$ cat src/rtl/led_pwm_bank_pkg.sv
// Shared constants for the LED PWM bank: channel modes, CTRL bit, config field layout.
package led_pwm_pkg;

  localparam logic [1:0] MODE_OFF   = 2'd0;
  localparam logic [1:0] MODE_ON    = 2'd1;
  localparam logic [1:0] MODE_PWM   = 2'd2;
  localparam logic [1:0] MODE_BLINK = 2'd3;

  localparam int CTRL_EN_BIT  = 0;
  localparam int CFG_MODE_LSB = 0;
  localparam int CFG_MODE_W   = 2;
  localparam int CFG_DUTY_LSB = 2;

endpackage

$ cat src/rtl/led_pwm_bank_if.sv
// Register port between the CPU I/O bus and the LED bank.
//
// Handshake: there is no ready. A write strobe (in_wr_en) is always accepted on
// the edge it is sampled. A read strobe (in_rd_en) sampled at edge N produces
// out_rd_data with out_rd_valid high for exactly the cycle following edge N;
// out_rd_data keeps the last read value while out_rd_valid is low.
interface led_pwm_bank_if #(
  parameter int AW = 3
);
  logic          in_wr_en;
  logic [AW-1:0] in_addr;
  logic [15:0]   in_wr_data;
  logic          in_rd_en;
  logic [15:0]   out_rd_data;
  logic          out_rd_valid;

  modport master (
    output in_wr_en, in_addr, in_wr_data, in_rd_en,
    input  out_rd_data, out_rd_valid
  );

  modport slave (
    input  in_wr_en, in_addr, in_wr_data, in_rd_en,
    output out_rd_data, out_rd_valid
  );
endinterface

$ cat src/rtl/led_pwm_bank_channel.sv
// One LED channel: config register, period-aligned duty shadow and next LED bit.
module led_pwm_channel
  import led_pwm_pkg::*;
#(
  parameter int PWM_BITS = 8
) (
  input  logic                i_clk,
  input  logic                i_rst,
  input  logic                i_wr_en,
  input  logic [PWM_BITS+1:0] i_wr_data,
  input  logic [PWM_BITS-1:0] i_pwm_cnt,
  input  logic                i_wrap,
  input  logic                i_blink_phase,
  output logic                o_led_next,
  output logic [15:0]         o_cfg
);

  logic [1:0]          r_mode;
  logic [PWM_BITS-1:0] r_duty;
  logic [PWM_BITS-1:0] r_duty_shadow;
  logic                w_pwm_on;

  // Config write; the shadow takes the pre-edge duty only at a period boundary.
  always_ff @(posedge i_clk or posedge i_rst) begin
    if (i_rst) begin
      r_mode        <= MODE_OFF;
      r_duty        <= '0;
      r_duty_shadow <= '0;
    end else begin
      if (i_wr_en) begin
        r_mode <= i_wr_data[CFG_MODE_LSB +: CFG_MODE_W];
        r_duty <= i_wr_data[CFG_DUTY_LSB +: PWM_BITS];
      end
      if (i_wrap) begin
        r_duty_shadow <= r_duty;
      end
    end
  end

  // Next LED bit from mode, shadowed duty and blink phase; also readback word.
  always_comb begin
    o_led_next = 1'b0;
    o_cfg      = '0;
    w_pwm_on   = (i_pwm_cnt < r_duty_shadow);
    case (r_mode)
      MODE_OFF:   o_led_next = 1'b0;
      MODE_ON:    o_led_next = 1'b1;
      MODE_PWM:   o_led_next = w_pwm_on;
      MODE_BLINK: o_led_next = i_blink_phase & w_pwm_on;
      default:    o_led_next = 1'b0;
    endcase
    o_cfg[CFG_MODE_LSB +: CFG_MODE_W] = r_mode;
    o_cfg[CFG_DUTY_LSB +: PWM_BITS]   = r_duty;
  end

endmodule

$ cat src/rtl/led_pwm_bank.sv
// LED output bank: shared PWM/blink timebase, CTRL enable, register readback
// and the registered LED outputs for NUM_LEDS channels.
module led_pwm_bank
  import led_pwm_pkg::*;
#(
  parameter int  NUM_LEDS       = 5,
  parameter int  PWM_BITS       = 8,
  parameter int  PWM_DIV        = 4,
  parameter int  BLINK_DIV_BITS = 22,
  localparam int AW             = $clog2(NUM_LEDS + 1)
) (
  input  logic                in_clock,
  input  logic                in_reset,
  led_pwm_bank_if.slave       bus,
  output logic [NUM_LEDS-1:0] out_led,
  output logic                out_pwm_wrap
);

  // Prescaler needs at least one bit even when PWM_DIV is 1.
  localparam int              PS_W    = (PWM_DIV > 1) ? $clog2(PWM_DIV) : 1;
  localparam logic [PS_W-1:0] PS_LAST = PS_W'(PWM_DIV - 1);

  logic [PS_W-1:0]           r_presc;
  logic [PWM_BITS-1:0]       r_pwm_cnt;
  logic [BLINK_DIV_BITS-1:0] r_blink_cnt;
  logic                      r_enable;
  logic [NUM_LEDS-1:0]       r_led;
  logic                      r_wrap;
  logic [15:0]               r_rd_data;
  logic                      r_rd_valid;

  logic                w_tick;
  logic                w_wrap;
  logic                w_blink_phase;
  logic                w_ctrl_wr;
  logic [NUM_LEDS-1:0] w_ch_wr;
  logic [NUM_LEDS-1:0] w_led_next;
  logic [15:0]         w_cfg [NUM_LEDS];
  logic [15:0]         w_rd_mux;
  logic                w_unused_wr_data;

  assign w_tick           = (r_presc == PS_LAST);
  assign w_wrap           = w_tick && (r_pwm_cnt == {PWM_BITS{1'b1}});
  assign w_blink_phase    = r_blink_cnt[BLINK_DIV_BITS-1];
  assign w_ctrl_wr        = bus.in_wr_en && (bus.in_addr == AW'(NUM_LEDS));
  // Config bits above the duty field are write-ignored.
  assign w_unused_wr_data = ^bus.in_wr_data[15:PWM_BITS+2];

  // Free-running timebase: prescaler, PWM counter, blink counter, wrap strobe.
  always_ff @(posedge in_clock or posedge in_reset) begin
    if (in_reset) begin
      r_presc     <= '0;
      r_pwm_cnt   <= '0;
      r_blink_cnt <= '0;
      r_wrap      <= 1'b0;
    end else begin
      r_presc     <= w_tick ? '0 : r_presc + 1'b1;
      if (w_tick) begin
        r_pwm_cnt <= r_pwm_cnt + 1'b1;
      end
      r_blink_cnt <= r_blink_cnt + 1'b1;
      r_wrap      <= w_wrap;
    end
  end

  // Global enable register.
  always_ff @(posedge in_clock or posedge in_reset) begin
    if (in_reset) begin
      r_enable <= 1'b0;
    end else if (w_ctrl_wr) begin
      r_enable <= bus.in_wr_data[CTRL_EN_BIT];
    end
  end

  for (genvar g = 0; g < NUM_LEDS; g++) begin : g_ch
    assign w_ch_wr[g] = bus.in_wr_en && (bus.in_addr == AW'(g));

    led_pwm_channel #(
      .PWM_BITS(PWM_BITS)
    ) u_ch (
      .i_clk        (in_clock),
      .i_rst        (in_reset),
      .i_wr_en      (w_ch_wr[g]),
      .i_wr_data    (bus.in_wr_data[PWM_BITS+1:0]),
      .i_pwm_cnt    (r_pwm_cnt),
      .i_wrap       (w_wrap),
      .i_blink_phase(w_blink_phase),
      .o_led_next   (w_led_next[g]),
      .o_cfg        (w_cfg[g])
    );
  end

  // Read mux: channel configs, then CTRL, anything above reads as zero.
  always_comb begin
    w_rd_mux = '0;
    for (int i = 0; i < NUM_LEDS; i++) begin
      if (bus.in_addr == AW'(i)) begin
        w_rd_mux = w_cfg[i];
      end
    end
    if (bus.in_addr == AW'(NUM_LEDS)) begin
      w_rd_mux = 16'(r_enable);
    end
  end

  // Registered read response and LED drive gated by the global enable.
  always_ff @(posedge in_clock or posedge in_reset) begin
    if (in_reset) begin
      r_rd_data  <= '0;
      r_rd_valid <= 1'b0;
      r_led      <= '0;
    end else begin
      r_rd_valid <= bus.in_rd_en;
      if (bus.in_rd_en) begin
        r_rd_data <= w_rd_mux;
      end
      r_led <= r_enable ? w_led_next : '0;
    end
  end

  assign out_led          = r_led;
  assign out_pwm_wrap     = r_wrap;
  assign bus.out_rd_data  = r_rd_data;
  assign bus.out_rd_valid = r_rd_valid;

endmodule
$ cat src/flat_wrapper.sv
// flat-port wrapper written by rule: the top's interface ports become plain ports
module led_pwm_bank_flat import led_pwm_pkg::*;
#(
  parameter int  NUM_LEDS       = 5,
  parameter int  PWM_BITS       = 8,
  parameter int  PWM_DIV        = 4,
  parameter int  BLINK_DIV_BITS = 22,
  localparam int AW             = $clog2(NUM_LEDS + 1)
)
  (in_clock, in_reset, out_led, out_pwm_wrap, bus_in_wr_en, bus_in_addr, bus_in_wr_data, bus_in_rd_en, bus_out_rd_data, bus_out_rd_valid);
  led_pwm_bank_if bus_i ();
  input  logic in_clock;
  input  logic in_reset;
  output logic [NUM_LEDS-1:0] out_led;
  output logic out_pwm_wrap;
  input wire logic [$bits(bus_i.in_wr_en)-1:0] bus_in_wr_en;
  input wire logic [$bits(bus_i.in_addr)-1:0] bus_in_addr;
  input wire logic [$bits(bus_i.in_wr_data)-1:0] bus_in_wr_data;
  input wire logic [$bits(bus_i.in_rd_en)-1:0] bus_in_rd_en;
  output wire logic [$bits(bus_i.out_rd_data)-1:0] bus_out_rd_data;
  output wire logic [$bits(bus_i.out_rd_valid)-1:0] bus_out_rd_valid;
  assign bus_i.in_wr_en = bus_in_wr_en;
  assign bus_i.in_addr = bus_in_addr;
  assign bus_i.in_wr_data = bus_in_wr_data;
  assign bus_i.in_rd_en = bus_in_rd_en;
  assign bus_out_rd_data = bus_i.out_rd_data;
  assign bus_out_rd_valid = bus_i.out_rd_valid;
  led_pwm_bank #(.NUM_LEDS(NUM_LEDS), .PWM_BITS(PWM_BITS), .PWM_DIV(PWM_DIV), .BLINK_DIV_BITS(BLINK_DIV_BITS)) u_core (.in_clock(in_clock), .in_reset(in_reset), .bus(bus_i), .out_led(out_led), .out_pwm_wrap(out_pwm_wrap));
endmodule
$ cat config.mk
export PLATFORM = asap7
export DESIGN_NAME = led_pwm_bank_flat
export DESIGN_NICKNAME = d
export VERILOG_FILES = /design/src/rtl/led_pwm_bank_pkg.sv /design/src/rtl/led_pwm_bank_if.sv /design/src/rtl/led_pwm_bank_channel.sv /design/src/rtl/led_pwm_bank.sv /design/src/flat_wrapper.sv
export SDC_FILE = /design/constraint.sdc
export NUM_CORES = 1
export LEC_CHECK = 0
export ABC_AREA = 0
export BUFFER_PORTS_ARGS = -buffer_cell BUFx2_ASAP7_75t_R
export CORE_UTILIZATION = 56
export CORNER = TC
export DETAILED_ROUTE_END_ITERATION = 6
export HOLD_SLACK_MARGIN = 6.0
export PLACE_DENSITY_LB_ADDON = 0.05
export SKIP_CTS_REPAIR_TIMING = 1
export SLEW_MARGIN = 20
export SYNTH_ARGS = -nofsm -noshare
export SYNTH_HDL_FRONTEND = slang
export SYNTH_HIERARCHICAL = 1
export SYNTH_MINIMUM_KEEP_SIZE = 0
export SYNTH_SLANG_ARGS = --single-unit
$ cat constraint.sdc
# times in ps, capacitances in fF
create_clock -name in_clock -period 370 [get_ports in_clock]
set_clock_uncertainty 20 [all_clocks]
set_input_delay 74 -clock in_clock [delete_from_list [all_inputs] [get_ports in_clock]]
set_output_delay 74 -clock in_clock [all_outputs]
set_load 0.5 [all_outputs]
# == Yosys cells after proc, flatten, opt, wreduce, memory -nomap -nowiden ==
# Cells that the tools add are included.
# classes
add_sub_neg,3
multipliers,0
n_div,0
n_lt_le_gt_ge,5
n_eq_ne,22
shifts,0
n_mux,13
bitwise_logic,5
reduce_logical,13
# op_table
op,n
$mux W10,6
$lt A8 B8 Y1,5
$add A22 B1 Y22 const B,1
$eq A2 B2 Y1 const B,11
$pmux W1 S4,5
$eq A2 B1 Y1 const B,5
$logic_not A2 Y1,5
$add A8 B1 Y8 const B,1
$eq A8 B8 Y1 const B,1
$logic_and A1 B1 Y1,7
$eq A3 B2 Y1 const B,2
$eq A3 B3 Y1 const B,2
$and A1 B1 Y1,5
$mux W5,1
$eq A3 B1 Y1 const B,1
$logic_not A3 Y1,1
$add A2 B1 Y2 const B,1
$mux W2,1
# totals
regBits,146
latch_bits,0
ramBits,0
mem_bits_ro,0
inputBits,23
output_inout_bits,23
mem_count,0

# == Depth between registers and ports, before layout ==
# Gate-level depths: netlist of run 1.
# depth
ltp_word,7
ltp_mapped,9

# == By module ==
# The synthesis of run 1 kept the hierarchy.
# modules_own_cells
module,n_inst,cells_per_inst,area_per_inst_um2,seq_area_each_um2
led_pwm_channel,5,116,14.872,6.823
led_pwm_bank,1,239,40.474,21.228

# == Worst setup path before layout of run 1 ==
# OpenSTA, ideal clock, no wires.
# synth_path
kind,register -> register
startpoint,reg u_core.r_presc[0]
endpoint,reg u_core.g_ch[0].u_ch.r_duty_shadow[0]
setup_time_ps,18.8
arrival_ps,349.8
required_time_ps,331.2
slack_ps,-18.6
path_stages_with_launch,9
path_buffers,2
synth_period_minus_slack_ps,388.6
path_cell_list,DFFASRHQNx1 > OR3x1 > OR3x1 > OR3x1 > OR3x1 > NOR2x1 > BUFx2 > BUFx2 > OA21x2
# synth_via
elab_chain_len,2
# synth_rtl
element,line_no,text
"start, declared",led_pwm_bank.sv:23,logic [PS_W-1:0] r_presc;
"start signal, assigned",led_pwm_bank.sv:57,r_presc <= w_tick ? '0 : r_presc + 1'b1;
$eq A2 B2 Y1,led_pwm_bank.sv:42,assign w_tick = (r_presc == PS_LAST);
$logic_and A1 B1 Y1,led_pwm_bank.sv:43,assign w_wrap = w_tick && (r_pwm_cnt == {PWM_BITS{1'b1}});
named net u_core.w_wrap,led_pwm_bank.sv:33,logic w_wrap;
"end signal, assigned",led_pwm_bank_channel.sv:35,r_duty_shadow <= r_duty;
"end, declared",led_pwm_bank_channel.sv:20,logic [PWM_BITS-1:0] r_duty_shadow;
# The timed path passes the listed nets, and every way through them passes these cells.
# A chain may end at the register's enable or synchronous reset.

# == Worst setup path in the final report of run 1 ==
# layout_path
startpoint,reg u_core.r_presc[0]
endpoint,reg u_core.g_ch[4].u_ch.r_duty_shadow[3]
# layout_via
elab_chain_len,2
# layout_rtl
element,line_no
$eq A2 B2 Y1,led_pwm_bank.sv:42
$logic_and A1 B1 Y1,led_pwm_bank.sv:43
named net u_core.w_wrap,led_pwm_bank.sv:33
"end signal, assigned",led_pwm_bank_channel.sv:35
"end, declared",led_pwm_bank_channel.sv:20
# The timed path passes the listed nets, and every way through them passes these cells.

==> results of run 1 <==
[cells in the mapped netlist, types with 3 or more instances]
cell type	instances	area, sq um
INVx1	189	8.27
OR2x2	3	0.262
DFFASRHQNx1	146	55.3
OR4x1	15	1.53
NOR2x1	9	0.787
OA211x2	10	1.17
TIEHIx1	6	0.262
TIELOx1	5	0.219
BUFx2	57	4.16
OR5x1	7	0.816
OA22x2	15	2.19
OAI21x1	13	1.52
NAND2x1	94	8.22
AOI21x1	5	0.583
AOI211x1	5	0.875
OR3x1	12	1.05
XOR2x2	13	2.08
AO221x1	15	2.19
XNOR2x1	11	1.92
AND2x4	5	0.729
AND2x2	30	2.62
XNOR2x2	12	1.92
AO22x1	5	0.656
OAI22x1	10	1.46
AND3x1	5	0.437
AO32x1	5	0.583
AO222x2	16	2.80
OA21x2	92	9.39
AO21x1	8	0.700
[sequential cells by signal (all words and copies together), names as in the netlist]
register / flops
u_core/g_ch.u_ch/r_mode: 10
u_core/r_enable: 1
u_core/bus.out_rd_data: 16
u_core/r_pwm_cnt: 8
u_core/g_ch.u_ch/r_duty: 40
u_core/bus.out_rd_valid: 1
u_core/out_led: 5
u_core/out_pwm_wrap: 1
u_core/r_blink_cnt: 22
u_core/g_ch.u_ch/r_duty_shadow: 40
u_core/r_presc: 2
[power by group]
group / switching, uW / total (uW) / internal, uW
registers: 31.6 / 428 / 396
logic: 91.8 / 171 / 79.2
clock network: 225 / 444 / 218
total: 349 / 1040 / 694
[cells by family after synthesis]
group | after synthesis | share of synthesized area, %
xor+xnor | 36 | 5.17
flops | 146 | 48.2
simple gates | 180 | 14.3
other cells | 11 | 0.419
compound gates | 199 | 21.0
buf+inv | 247 | 10.9
[metal layers]
layer	GRT usage, %	up-vias	wire length, microns
M7	0	-	0
M1	-	2809	-
M3	21.5	429	1140
M5	1.51	0	22
M6	0	0	0
M2	25.7	4293	853
M4	2.88	24	235
[worst max-delay path, stage by stage (launching register included)]
cell and delay, ps:
DFFASRHQNx1 63, OR3x1 35, OR3x1 38, OR3x1 41
OR3x1 41, NOR2x2 19, BUFx10 31, OA21x2 33
[stage by stage]
step / area [sq um] / power, uW / std cells / util [%] / setup WS, ps
floorplan: 123 / 567 / 984 / - / 2.90
global placement: 126 / 604 / 1092 / 63.0 / 20.5
detailed placement: 126 / 605 / 1092 / 63.0 / 19.5
CTS: 133 / 1040 / 1124 / 66.2 / 12.0
global route: 133 / 1070 / 1131 / 66.6 / 1.32
finish: 133 / 1040 / 1131 / 66.6 / 11.9
[cell type report]
type | instances | area share (%)
clock buffers | 17 | 2.53
inverters | 189 | 6.22
tie cells | 176 | 5.78
multi-input cells | 415 | 34.9
clock inverters | 15 | 2.42
flip-flops and latches | 146 | 41.5
well taps | 104 | 2.28
repair buffers | 69 | 4.30
[worst max-delay path by stage]
stage	startpoint	endpoint	slack (ps)	depth (start not counted)
6_report	u_core/r_presc[0]	u_core/g_ch[4].u_ch/r_duty_shadow[3]	12	7
3_3_place_gp	u_core/r_presc[1]	u_core/g_ch[1].u_ch/r_duty_shadow[6]	20	7
3_5_place_dp	u_core/r_pwm_cnt[0]	u_core/g_ch[1].u_ch/r_duty_shadow[7]	20	7
5_1_grt	u_core/r_presc[1]	u_core/g_ch[1].u_ch/r_duty_shadow[5]	1	7
4_1_cts	u_core/r_presc[0]	u_core/g_ch[1].u_ch/r_duty_shadow[6]	12	7
2_1_floorplan	u_core/r_presc[0]	u_core/g_ch[0].u_ch/r_duty_shadow[0]	3	8
==> run_results.csv, run 1 <==
group,metric,value,unit
synthesis,ys_seq_elements,146,
die,std_cell_rows,52,
clock_tree,clk_pin_slew,17,ps
synthesis,synthArstFlopShare,100,%
hold_path,hold_class,"primary input to flip-flop",
setup_path,r2r_start,"u_core/r_presc[0]",
detailed_routing,wl_per_cell,1.99,microns
die,fp.coreArea,200,sq um
clock_tree,cts_buffers,17,
cells_and_area,layout_common_cells,"INVx1 (188), DFFASRHQNx1 (146), TIEHIx1 (146)",
clock_tree,cts_tree,"built",
synthesis,seq_area_frac_synth,48.2,%
synthesis,synth_cell_types,30,
synthesis,ys.flop_type,"DFFASRHQNx1",
setup_path,cp-start-kind,"flip-flop",
synthesis,netlist_area,115,sq um
detailed_routing,vias,7555,
run_status,outcome,"complete, no violations",
sta,fin_crit_sh,96.8,%
die,die_h,16.3,microns
setup_path,r2r_slack,12,ps
grt,grt_pass1_vias,6589,
synthesis,syn_avg_cell_area,0.140,sq um
sta,timing.fmax,2790,MHz
die,start_util,57.4,%
clock_tree,root_buffer,"BUFx4",
synthesis,synth_warnings,38,
grt,overflow,0,
detailed_routing,drtPass1Iterations,4,
die,pin_count,46,
placed_design,gp_congestion,0.573,
sta,hold_viol,0,
placed_design,io_buffers,39,
cells_and_area,fin_nets,1037,
sta,whs,10.4,ps
grt,grt_pass1_wl,3.49,mm
cells_and_area,antenna_cells,0,
setup_path,r2r_end,"u_core/g_ch[4].u_ch/r_duty_shadow[3]",
hold_path,hold_start,"bus_in_wr_data[7]",
clock_tree,clockBufferDepth,2,
sta,setup-violations-final,0,
cells_and_area,final_common_cell,"INVx1",
sta,slew_violations,0,
run,maxCapViolCount,0,
detailed_routing,drc,0,
cells_and_area,ff_latch_area,55.3,sq um
synthesis,synthCells,819,
grt,grt_util_all_layers,10.5,%
die,fp.dieW,16.3,microns
detailed_routing,viasPerCell,6.68,
setup_path,critPathKind,"flip-flop to flip-flop",
cells_and_area,nFillCells,1135,
setup_path,cp_max_fo,33,
sta,max_slew_margin,46.7,%
clock_tree,cts.sinks,146,
sta,tightest_slew,171,ps
clock_tree,clk_latency,86,ps
detailed_routing,initialDrtViolationCount,158,
sta,min_period,358,ps
die,die_area,266,sq um
setup_path,cp.arrival,403,ps
detailed_routing,routed_wirelength,2.25,mm
hold_path,hold_path_end,"u_core/g_ch[0].u_ch/r_duty[5]",
grt,grt_max_degree,39,
power_and_ir_drop,vdd_drop_max,4.34,mV
detailed_routing,antenna_left,0,
power_and_ir_drop,p_leak,0.0986,uW
clock_tree,h-tree-depth,4,
sta,rsz0062_at_grt,"no",
power_and_ir_drop,powerDensity,7830,nW/um^2
cells_and_area,area.growth.synth_to_final,16.0,%
placed_design,dp_hpwl,1.62,mm
cells_and_area,drive_above_1_share,29.1,%
setup_path,cp-end-kind,"flip-flop",
cells_and_area,multi_input_area,46.6,sq um
hold_path,min_path_cells,4,
setup_path,r2r_cells,7,
sta,tns,0,ps
setup_path,cp.required,415,ps
Note: power is estimated with default switching activity, not from simulation.
==> run 2: changes to the inputs <==
Settings changed: ABC_AREA 0 to not set, CORE_ASPECT_RATIO set to 0.5.
==> run 2 against run 1 <==
Worst setup slack worse by 5.5 ps. Critical path depth stayed put. Fmax is 1.5% lower. Via count is 3.7% higher. Largest cell class unchanged. Highest routed layer unchanged.
==> run_results.csv, run 2 (synthesis gave the netlist of run 1 again) <==
group,metric,value,unit
setup_path,cp-startpoint,"u_core/r_presc[0]",
die,die_area,270,sq um
setup_path,r2r_cells,7,
placed_design,dp_hpwl,1.70,mm
clock_tree,h-tree-depth,4,
setup_path,cp.required,414,ps
sta,setup-violations-final,0,
setup_path,cp_cell_sequence,"OR3x1 -> OR3x1 -> OR3x1 -> OR3x1 -> NOR2x2 -> BUFx10 -> OA21x2",
detailed_routing,vias,7833,
sta,min_period,364,ps
sta,setup_slack,6.44,ps
setup_path,cp-end-kind,"flip-flop",
die,start_util,56.9,%
setup_path,r2r_end,"u_core/g_ch[0].u_ch/r_duty_shadow[6]",
clock_tree,clk_latency,85,ps
sta,tightest_slew,188,ps
clock_tree,cts.sinks,146,
grt,grt_pass1_wl,3.61,mm
clock_tree,clockBufferDepth,2,
sta,slew_violations,0,
sta,fin_crit_sh,98.3,%
cells_and_area,ff_latch_area,55.3,sq um
run,maxCapViolCount,0,
clock_tree,cts_tree,"built",
power_and_ir_drop,vdd_drop_max,3.42,mV
setup_path,endpoint,"u_core/g_ch[0].u_ch/r_duty_shadow[6]",
power_and_ir_drop,p_leak,0.0986,uW
die,fp.dieW,22.3,microns
cells_and_area,antenna_cells,0,
setup_path,critPathKind,"flip-flop to flip-flop",
placed_design,io_buffers,39,
cells_and_area,drive_above_1_share,29.2,%
hold_path,hold_class,"primary input to flip-flop",
placed_design,placed_cell_area,125,sq um
sta,hold_viol,0,
cells_and_area,largestRegisters,"u_core/g_ch.u_ch/r_duty x40, u_core/g_ch.u_ch/r_duty_shadow x40, u_core/r_blink_cnt x22",
detailed_routing,drtPass1Iterations,4,
cells_and_area,area.growth.synth_to_final,14.2,%
cells_and_area,post-route-cell-area,131,sq um
detailed_routing,initialDrtViolationCount,282,
grt,grt_max_degree,44,
detailed_routing,wl_per_cell,2.15,microns
cells_and_area,final_common_cell,"INVx1",
setup_path,cp_slowest_cell,"DFFASRHQNx1",
setup_path,critPathBufInv,1,
clock_tree,root_buffer,"BUFx4",
clock_tree,clk_pin_slew,15,ps
setup_path,cp_max_fo,37,
detailed_routing,viasPerCell,7.11,
setup_path,r2r_slack,6,ps
detailed_routing,drc,0,
setup_path,r2r_start,"u_core/r_presc[0]",
placed_design,gp_congestion,0.612,
die,fp.coreArea,202,sq um
sta,max_slew_margin,41.3,%
power_and_ir_drop,power,1070,uW
setup_path,cp.depth,7,
detailed_routing,antenna_left,0,
setup_path,crit_family,"simple AND/OR/NAND/NOR gates",
die,std_cell_rows,37,
grt,grt_pass1_vias,6638,
cells_and_area,layout_common_cells,"INVx1 (188), DFFASRHQNx1 (146), TIEHIx1 (146)",
detailed_routing,routed_wirelength,2.37,mm
setup_path,cp_common_cell,"OR3x1",
run_status,outcome,"complete, no violations",
clock_tree,cts_buffers,17,
cells_and_area,nFillCells,1109,
cells_and_area,multi_input_area,46.6,sq um
die,pin_count,46,
setup_path,cp-start-kind,"flip-flop",
setup_path,cp.arrival,408,ps
grt,grt_util_all_layers,10.8,%
sta,timing.fmax,2750,MHz
sta,rsz0062_at_grt,"yes",
cells_and_area,fin_nets,1038,
die,die_h,12.1,microns
power_and_ir_drop,powerDensity,8130,nW/um^2
placed_design,pre_cts_ws,12.1,ps
grt,overflow,0,
setup_path,cpPeakStageDelay,62,ps
[run 2: cell count changes in the layout (fill, tap and decap cells not counted)]
cell,delta
INVx4,+2
BUFx3,-2
BUFx6f,-1
INVx3,+1
BUFx2,+7
CKINVDCx5p33,-2
CKINVDCx6p67,-5
BUFx8,+2
INVx5,-3
INVx6,-3
BUFx10,+5
[run 2: cell type report]
| cell class | instances | share of cell area [%] |
|---|---|---|
| Inverter | 189 | 6.32 |
| Clock inverter | 5 | 0.322 |
| Tie cell | 176 | 5.87 |
| Timing Repair Buffer | 70 | 4.35 |
| Sequential cell | 146 | 42.2 |
| Tap cell | 74 | 1.65 |
| Clock buffer | 27 | 3.78 |
| Multi-Input combinational cell | 415 | 35.5 |
[run 2: worst min-delay path by stage]
stage,start,to,slack [ps],depth (start not counted)
floorplan,u_core/r_presc[0],u_core/r_presc[0],35,0
global placement,u_core/r_blink_cnt[0],u_core/r_blink_cnt[0],47,1
detailed placement,u_core/r_presc[0],u_core/r_presc[0],49,1
CTS,bus_in_rd_en,u_core/bus.out_rd_valid,-2,2
global route,bus_in_wr_data[4],u_core/g_ch[0].u_ch/r_duty[2],6,4
finish,bus_in_wr_data[4],u_core/g_ch[2].u_ch/r_duty[2],14,4
[run 2: power breakdown]
group / switching (uW) / internal (uW)
Clock: 182 / 277
Sequential: 38.8 / 397
Combinational: 91.3 / 79.5
Total: 312 / 754
[run 2: metal layers]
metal  part of all wire [%]  routed length (microns)  GRT usage, %  vias to the layer above
M6                        0                        0             0                        0
M1                        -                        -             -                     2810
M2                       40                      948          28.6                     4483
M4                       13                      319          3.23                       51
M5                      2.1                       49          2.75                        0
M3                       44                     1050          19.2                      489
M7                        0                        0             0                        -
[run 2: metrics by stage]
stage,instances,TNS [ps],hold slack (ps),util (%)
2_1_floorplan,984,0,34.7,-
3_3_place_gp,1060,0,47.2,61.9
3_5_place_dp,1060,0,48.5,61.9
4_1_cts,1092,0,-1.74,64.6
5_1_grt,1102,-2.26,6.21,65.0
6_report,1102,0,13.7,65.0
[run 2: tightest hold or removal path: cells and delay by family]
family / cells / cell delay, ps
buffers and inverters: 2 / 34
AOI/OAI and AO/OA: 1 / 16
and+or+nand+nor: 1 / 8
==> run 3: changes to the inputs <==
Settings changed: CORE_MARGIN set to 1.2.
==> run 3 against run 2 <==
Clock power about the same. Utilization up 1.9 points. Count of clock-buffer cells in the layout is the same. Register-to-register slack better by 9 ps. Routed wire length grew 1.3%. Highest routed layer unchanged. Critical endpoint is now u_core/g_ch[0].u_ch/r_duty_shadow[4].
==> run_results.csv, run 3 (synthesis gave the netlist of run 1 again) <==
group,metric,value,unit
clock_tree,h-tree-depth,4,
setup_path,cpPeakStageDelay,62,ps
hold_path,hold_start,"bus_in_wr_data[5]",
sta,tns,0,ps
clock_tree,clockBufferDepth,2,
cells_and_area,drive_above_1_share,29.4,%
sta,min_period,355,ps
clock_tree,cts.sinks,146,
detailed_routing,route.m3.wl,1.11,mm
setup_path,cp_slowest_cell,"DFFASRHQNx1",
detailed_routing,wl_per_cell,2.18,microns
clock_tree,root_buffer,"BUFx4",
setup_path,crit_family,"simple AND/OR/NAND/NOR gates",
cells_and_area,largestRegisters,"u_core/g_ch.u_ch/r_duty x40, u_core/g_ch.u_ch/r_duty_shadow x40, u_core/r_blink_cnt x22",
sta,tightest_slew,193,ps
setup_path,cp_max_fo,20,
detailed_routing,initialDrtViolationCount,233,
die,start_util,58.5,%
detailed_routing,drc,0,
setup_path,cp.arrival,400,ps
die,die_h,12.5,microns
setup_path,cp-end-kind,"flip-flop",
detailed_routing,drtPass1Iterations,4,
cells_and_area,fin_nets,1041,
sta,rsz0062_at_grt,"no",
placed_design,dp_hpwl,1.70,mm
cells_and_area,antenna_cells,0,
sta,timing.fmax,2820,MHz
sta,hold_viol,0,
detailed_routing,dr_wl_m4,357,microns
setup_path,cp_common_cell,"OR3x1",
clock_tree,cts_buffers,17,
setup_path,cp-start-kind,"flip-flop",
sta,fin_crit_sh,95.9,%
cells_and_area,final_common_cell,"INVx1",
grt,grt_pass1_vias,6913,
detailed_routing,routed_wirelength,2.40,mm
cells_and_area,layout_common_cells,"INVx1 (188), DFFASRHQNx1 (146), TIEHIx1 (146)",
hold_path,hold_class,"primary input to flip-flop",
grt,grt_pass1_wl,3.72,mm
run,maxCapViolCount,0,
setup_path,cp_cell_sequence,"OR3x1 -> OR3x1 -> OR3x1 -> OR3x1 -> NOR2x2 -> BUFx3 -> OA21x2",
sta,setup-violations-final,0,
detailed_routing,wl_m2,888,microns
setup_path,critPathBufInv,1,
die,std_cell_rows,36,
setup_path,r2r_start,"u_core/r_pwm_cnt[0]",
power_and_ir_drop,p_leak,0.0990,uW
grt,overflow,0,
die,die_area,284,sq um
run_status,outcome,"complete, no violations",
die,fp.coreArea,196,sq um
sta,whs,10.3,ps
power_and_ir_drop,vdd_drop_max,3.51,mV
die,pin_count,46,
power_and_ir_drop,powerDensity,8110,nW/um^2
die,fp.dieW,22.7,microns
cells_and_area,area.growth.synth_to_final,14.3,%
placed_design,io_buffers,39,
grt,grt_util_all_layers,10.7,%
clock_tree,clk_pin_slew,16,ps
detailed_routing,vias,7756,
grt,grt_max_degree,37,
detailed_routing,viasPerCell,7.03,
placed_design,gp_congestion,0.582,
clock_tree,cts_tree,"built",
detailed_routing,antenna_left,0,
clock_tree,clk_latency,86,ps
sta,max_slew_margin,39.7,%
setup_path,cp-startpoint,"u_core/r_pwm_cnt[0]",
setup_path,critPathKind,"flip-flop to flip-flop",
setup_path,cp.required,415,ps
sta,slew_violations,0,
run 3: power breakdown:
part / internal (uW) / switching (uW)
clock: 279 / 183
combinational: 79.4 / 91.5
sequential: 397 / 34.6
run 3: layout make-up:
type | instances | area, sq um
fillers | 1090 | 65.0
flip-flops and latches | 146 | 55.3
multi-input cells | 415 | 46.6
inverters | 189 | 8.28
tie cells | 176 | 7.70
repair buffers | 73 | 5.85
clock buffers | 27 | 5.00
well taps | 72 | 2.10
clock inverters | 5 | 0.437
run 3: worst reg2reg max path: stages, from the launching register on:
cell	delay, ps
DFFASRHQNx1	62
OR3x1	36
OR3x1	37
OR3x1	34
OR3x1	40
NOR2x2	22
BUFx3	43
OA21x2	40
run 3: path summary, 6_finish.rpt:
path	endpoint	cells after the start	slack, ps
setup / recovery	u_core/g_ch[0].u_ch/r_duty_shadow[4]	7	15
hold / removal	u_core/g_ch[1].u_ch/r_duty[3]	4	10
max in group asynchronous	u_core/r_presc[1]	4	220
setup reg to reg	u_core/g_ch[0].u_ch/r_duty_shadow[4]	7	15
hold reg to reg	u_core/g_ch[3].u_ch/r_duty_shadow[2]	2	44
min in group asynchronous	u_core/r_enable	3	18
run 3: per-layer routing:
layer,global-route usage [%],share of wire [%]
M2,25.9,37
M3,20.6,46
M4,4.12,15
M5,2.25,1.8
M6,0,0
M7,0,0
run 3: per-stage QoR:
stage / area [sq um] / util, % / total power (uW) / setup slack (ps) / cells
floorplan: 123 / - / 567 / 2.90 / 984
global placement: 125 / 63.7 / 604 / 26.0 / 1061
detailed placement: 125 / 63.7 / 606 / 23.1 / 1061
CTS: 131 / 66.5 / 1060 / 18.0 / 1093
global route: 131 / 66.9 / 1100 / 7.45 / 1103
finish: 131 / 66.9 / 1060 / 15.3 / 1103
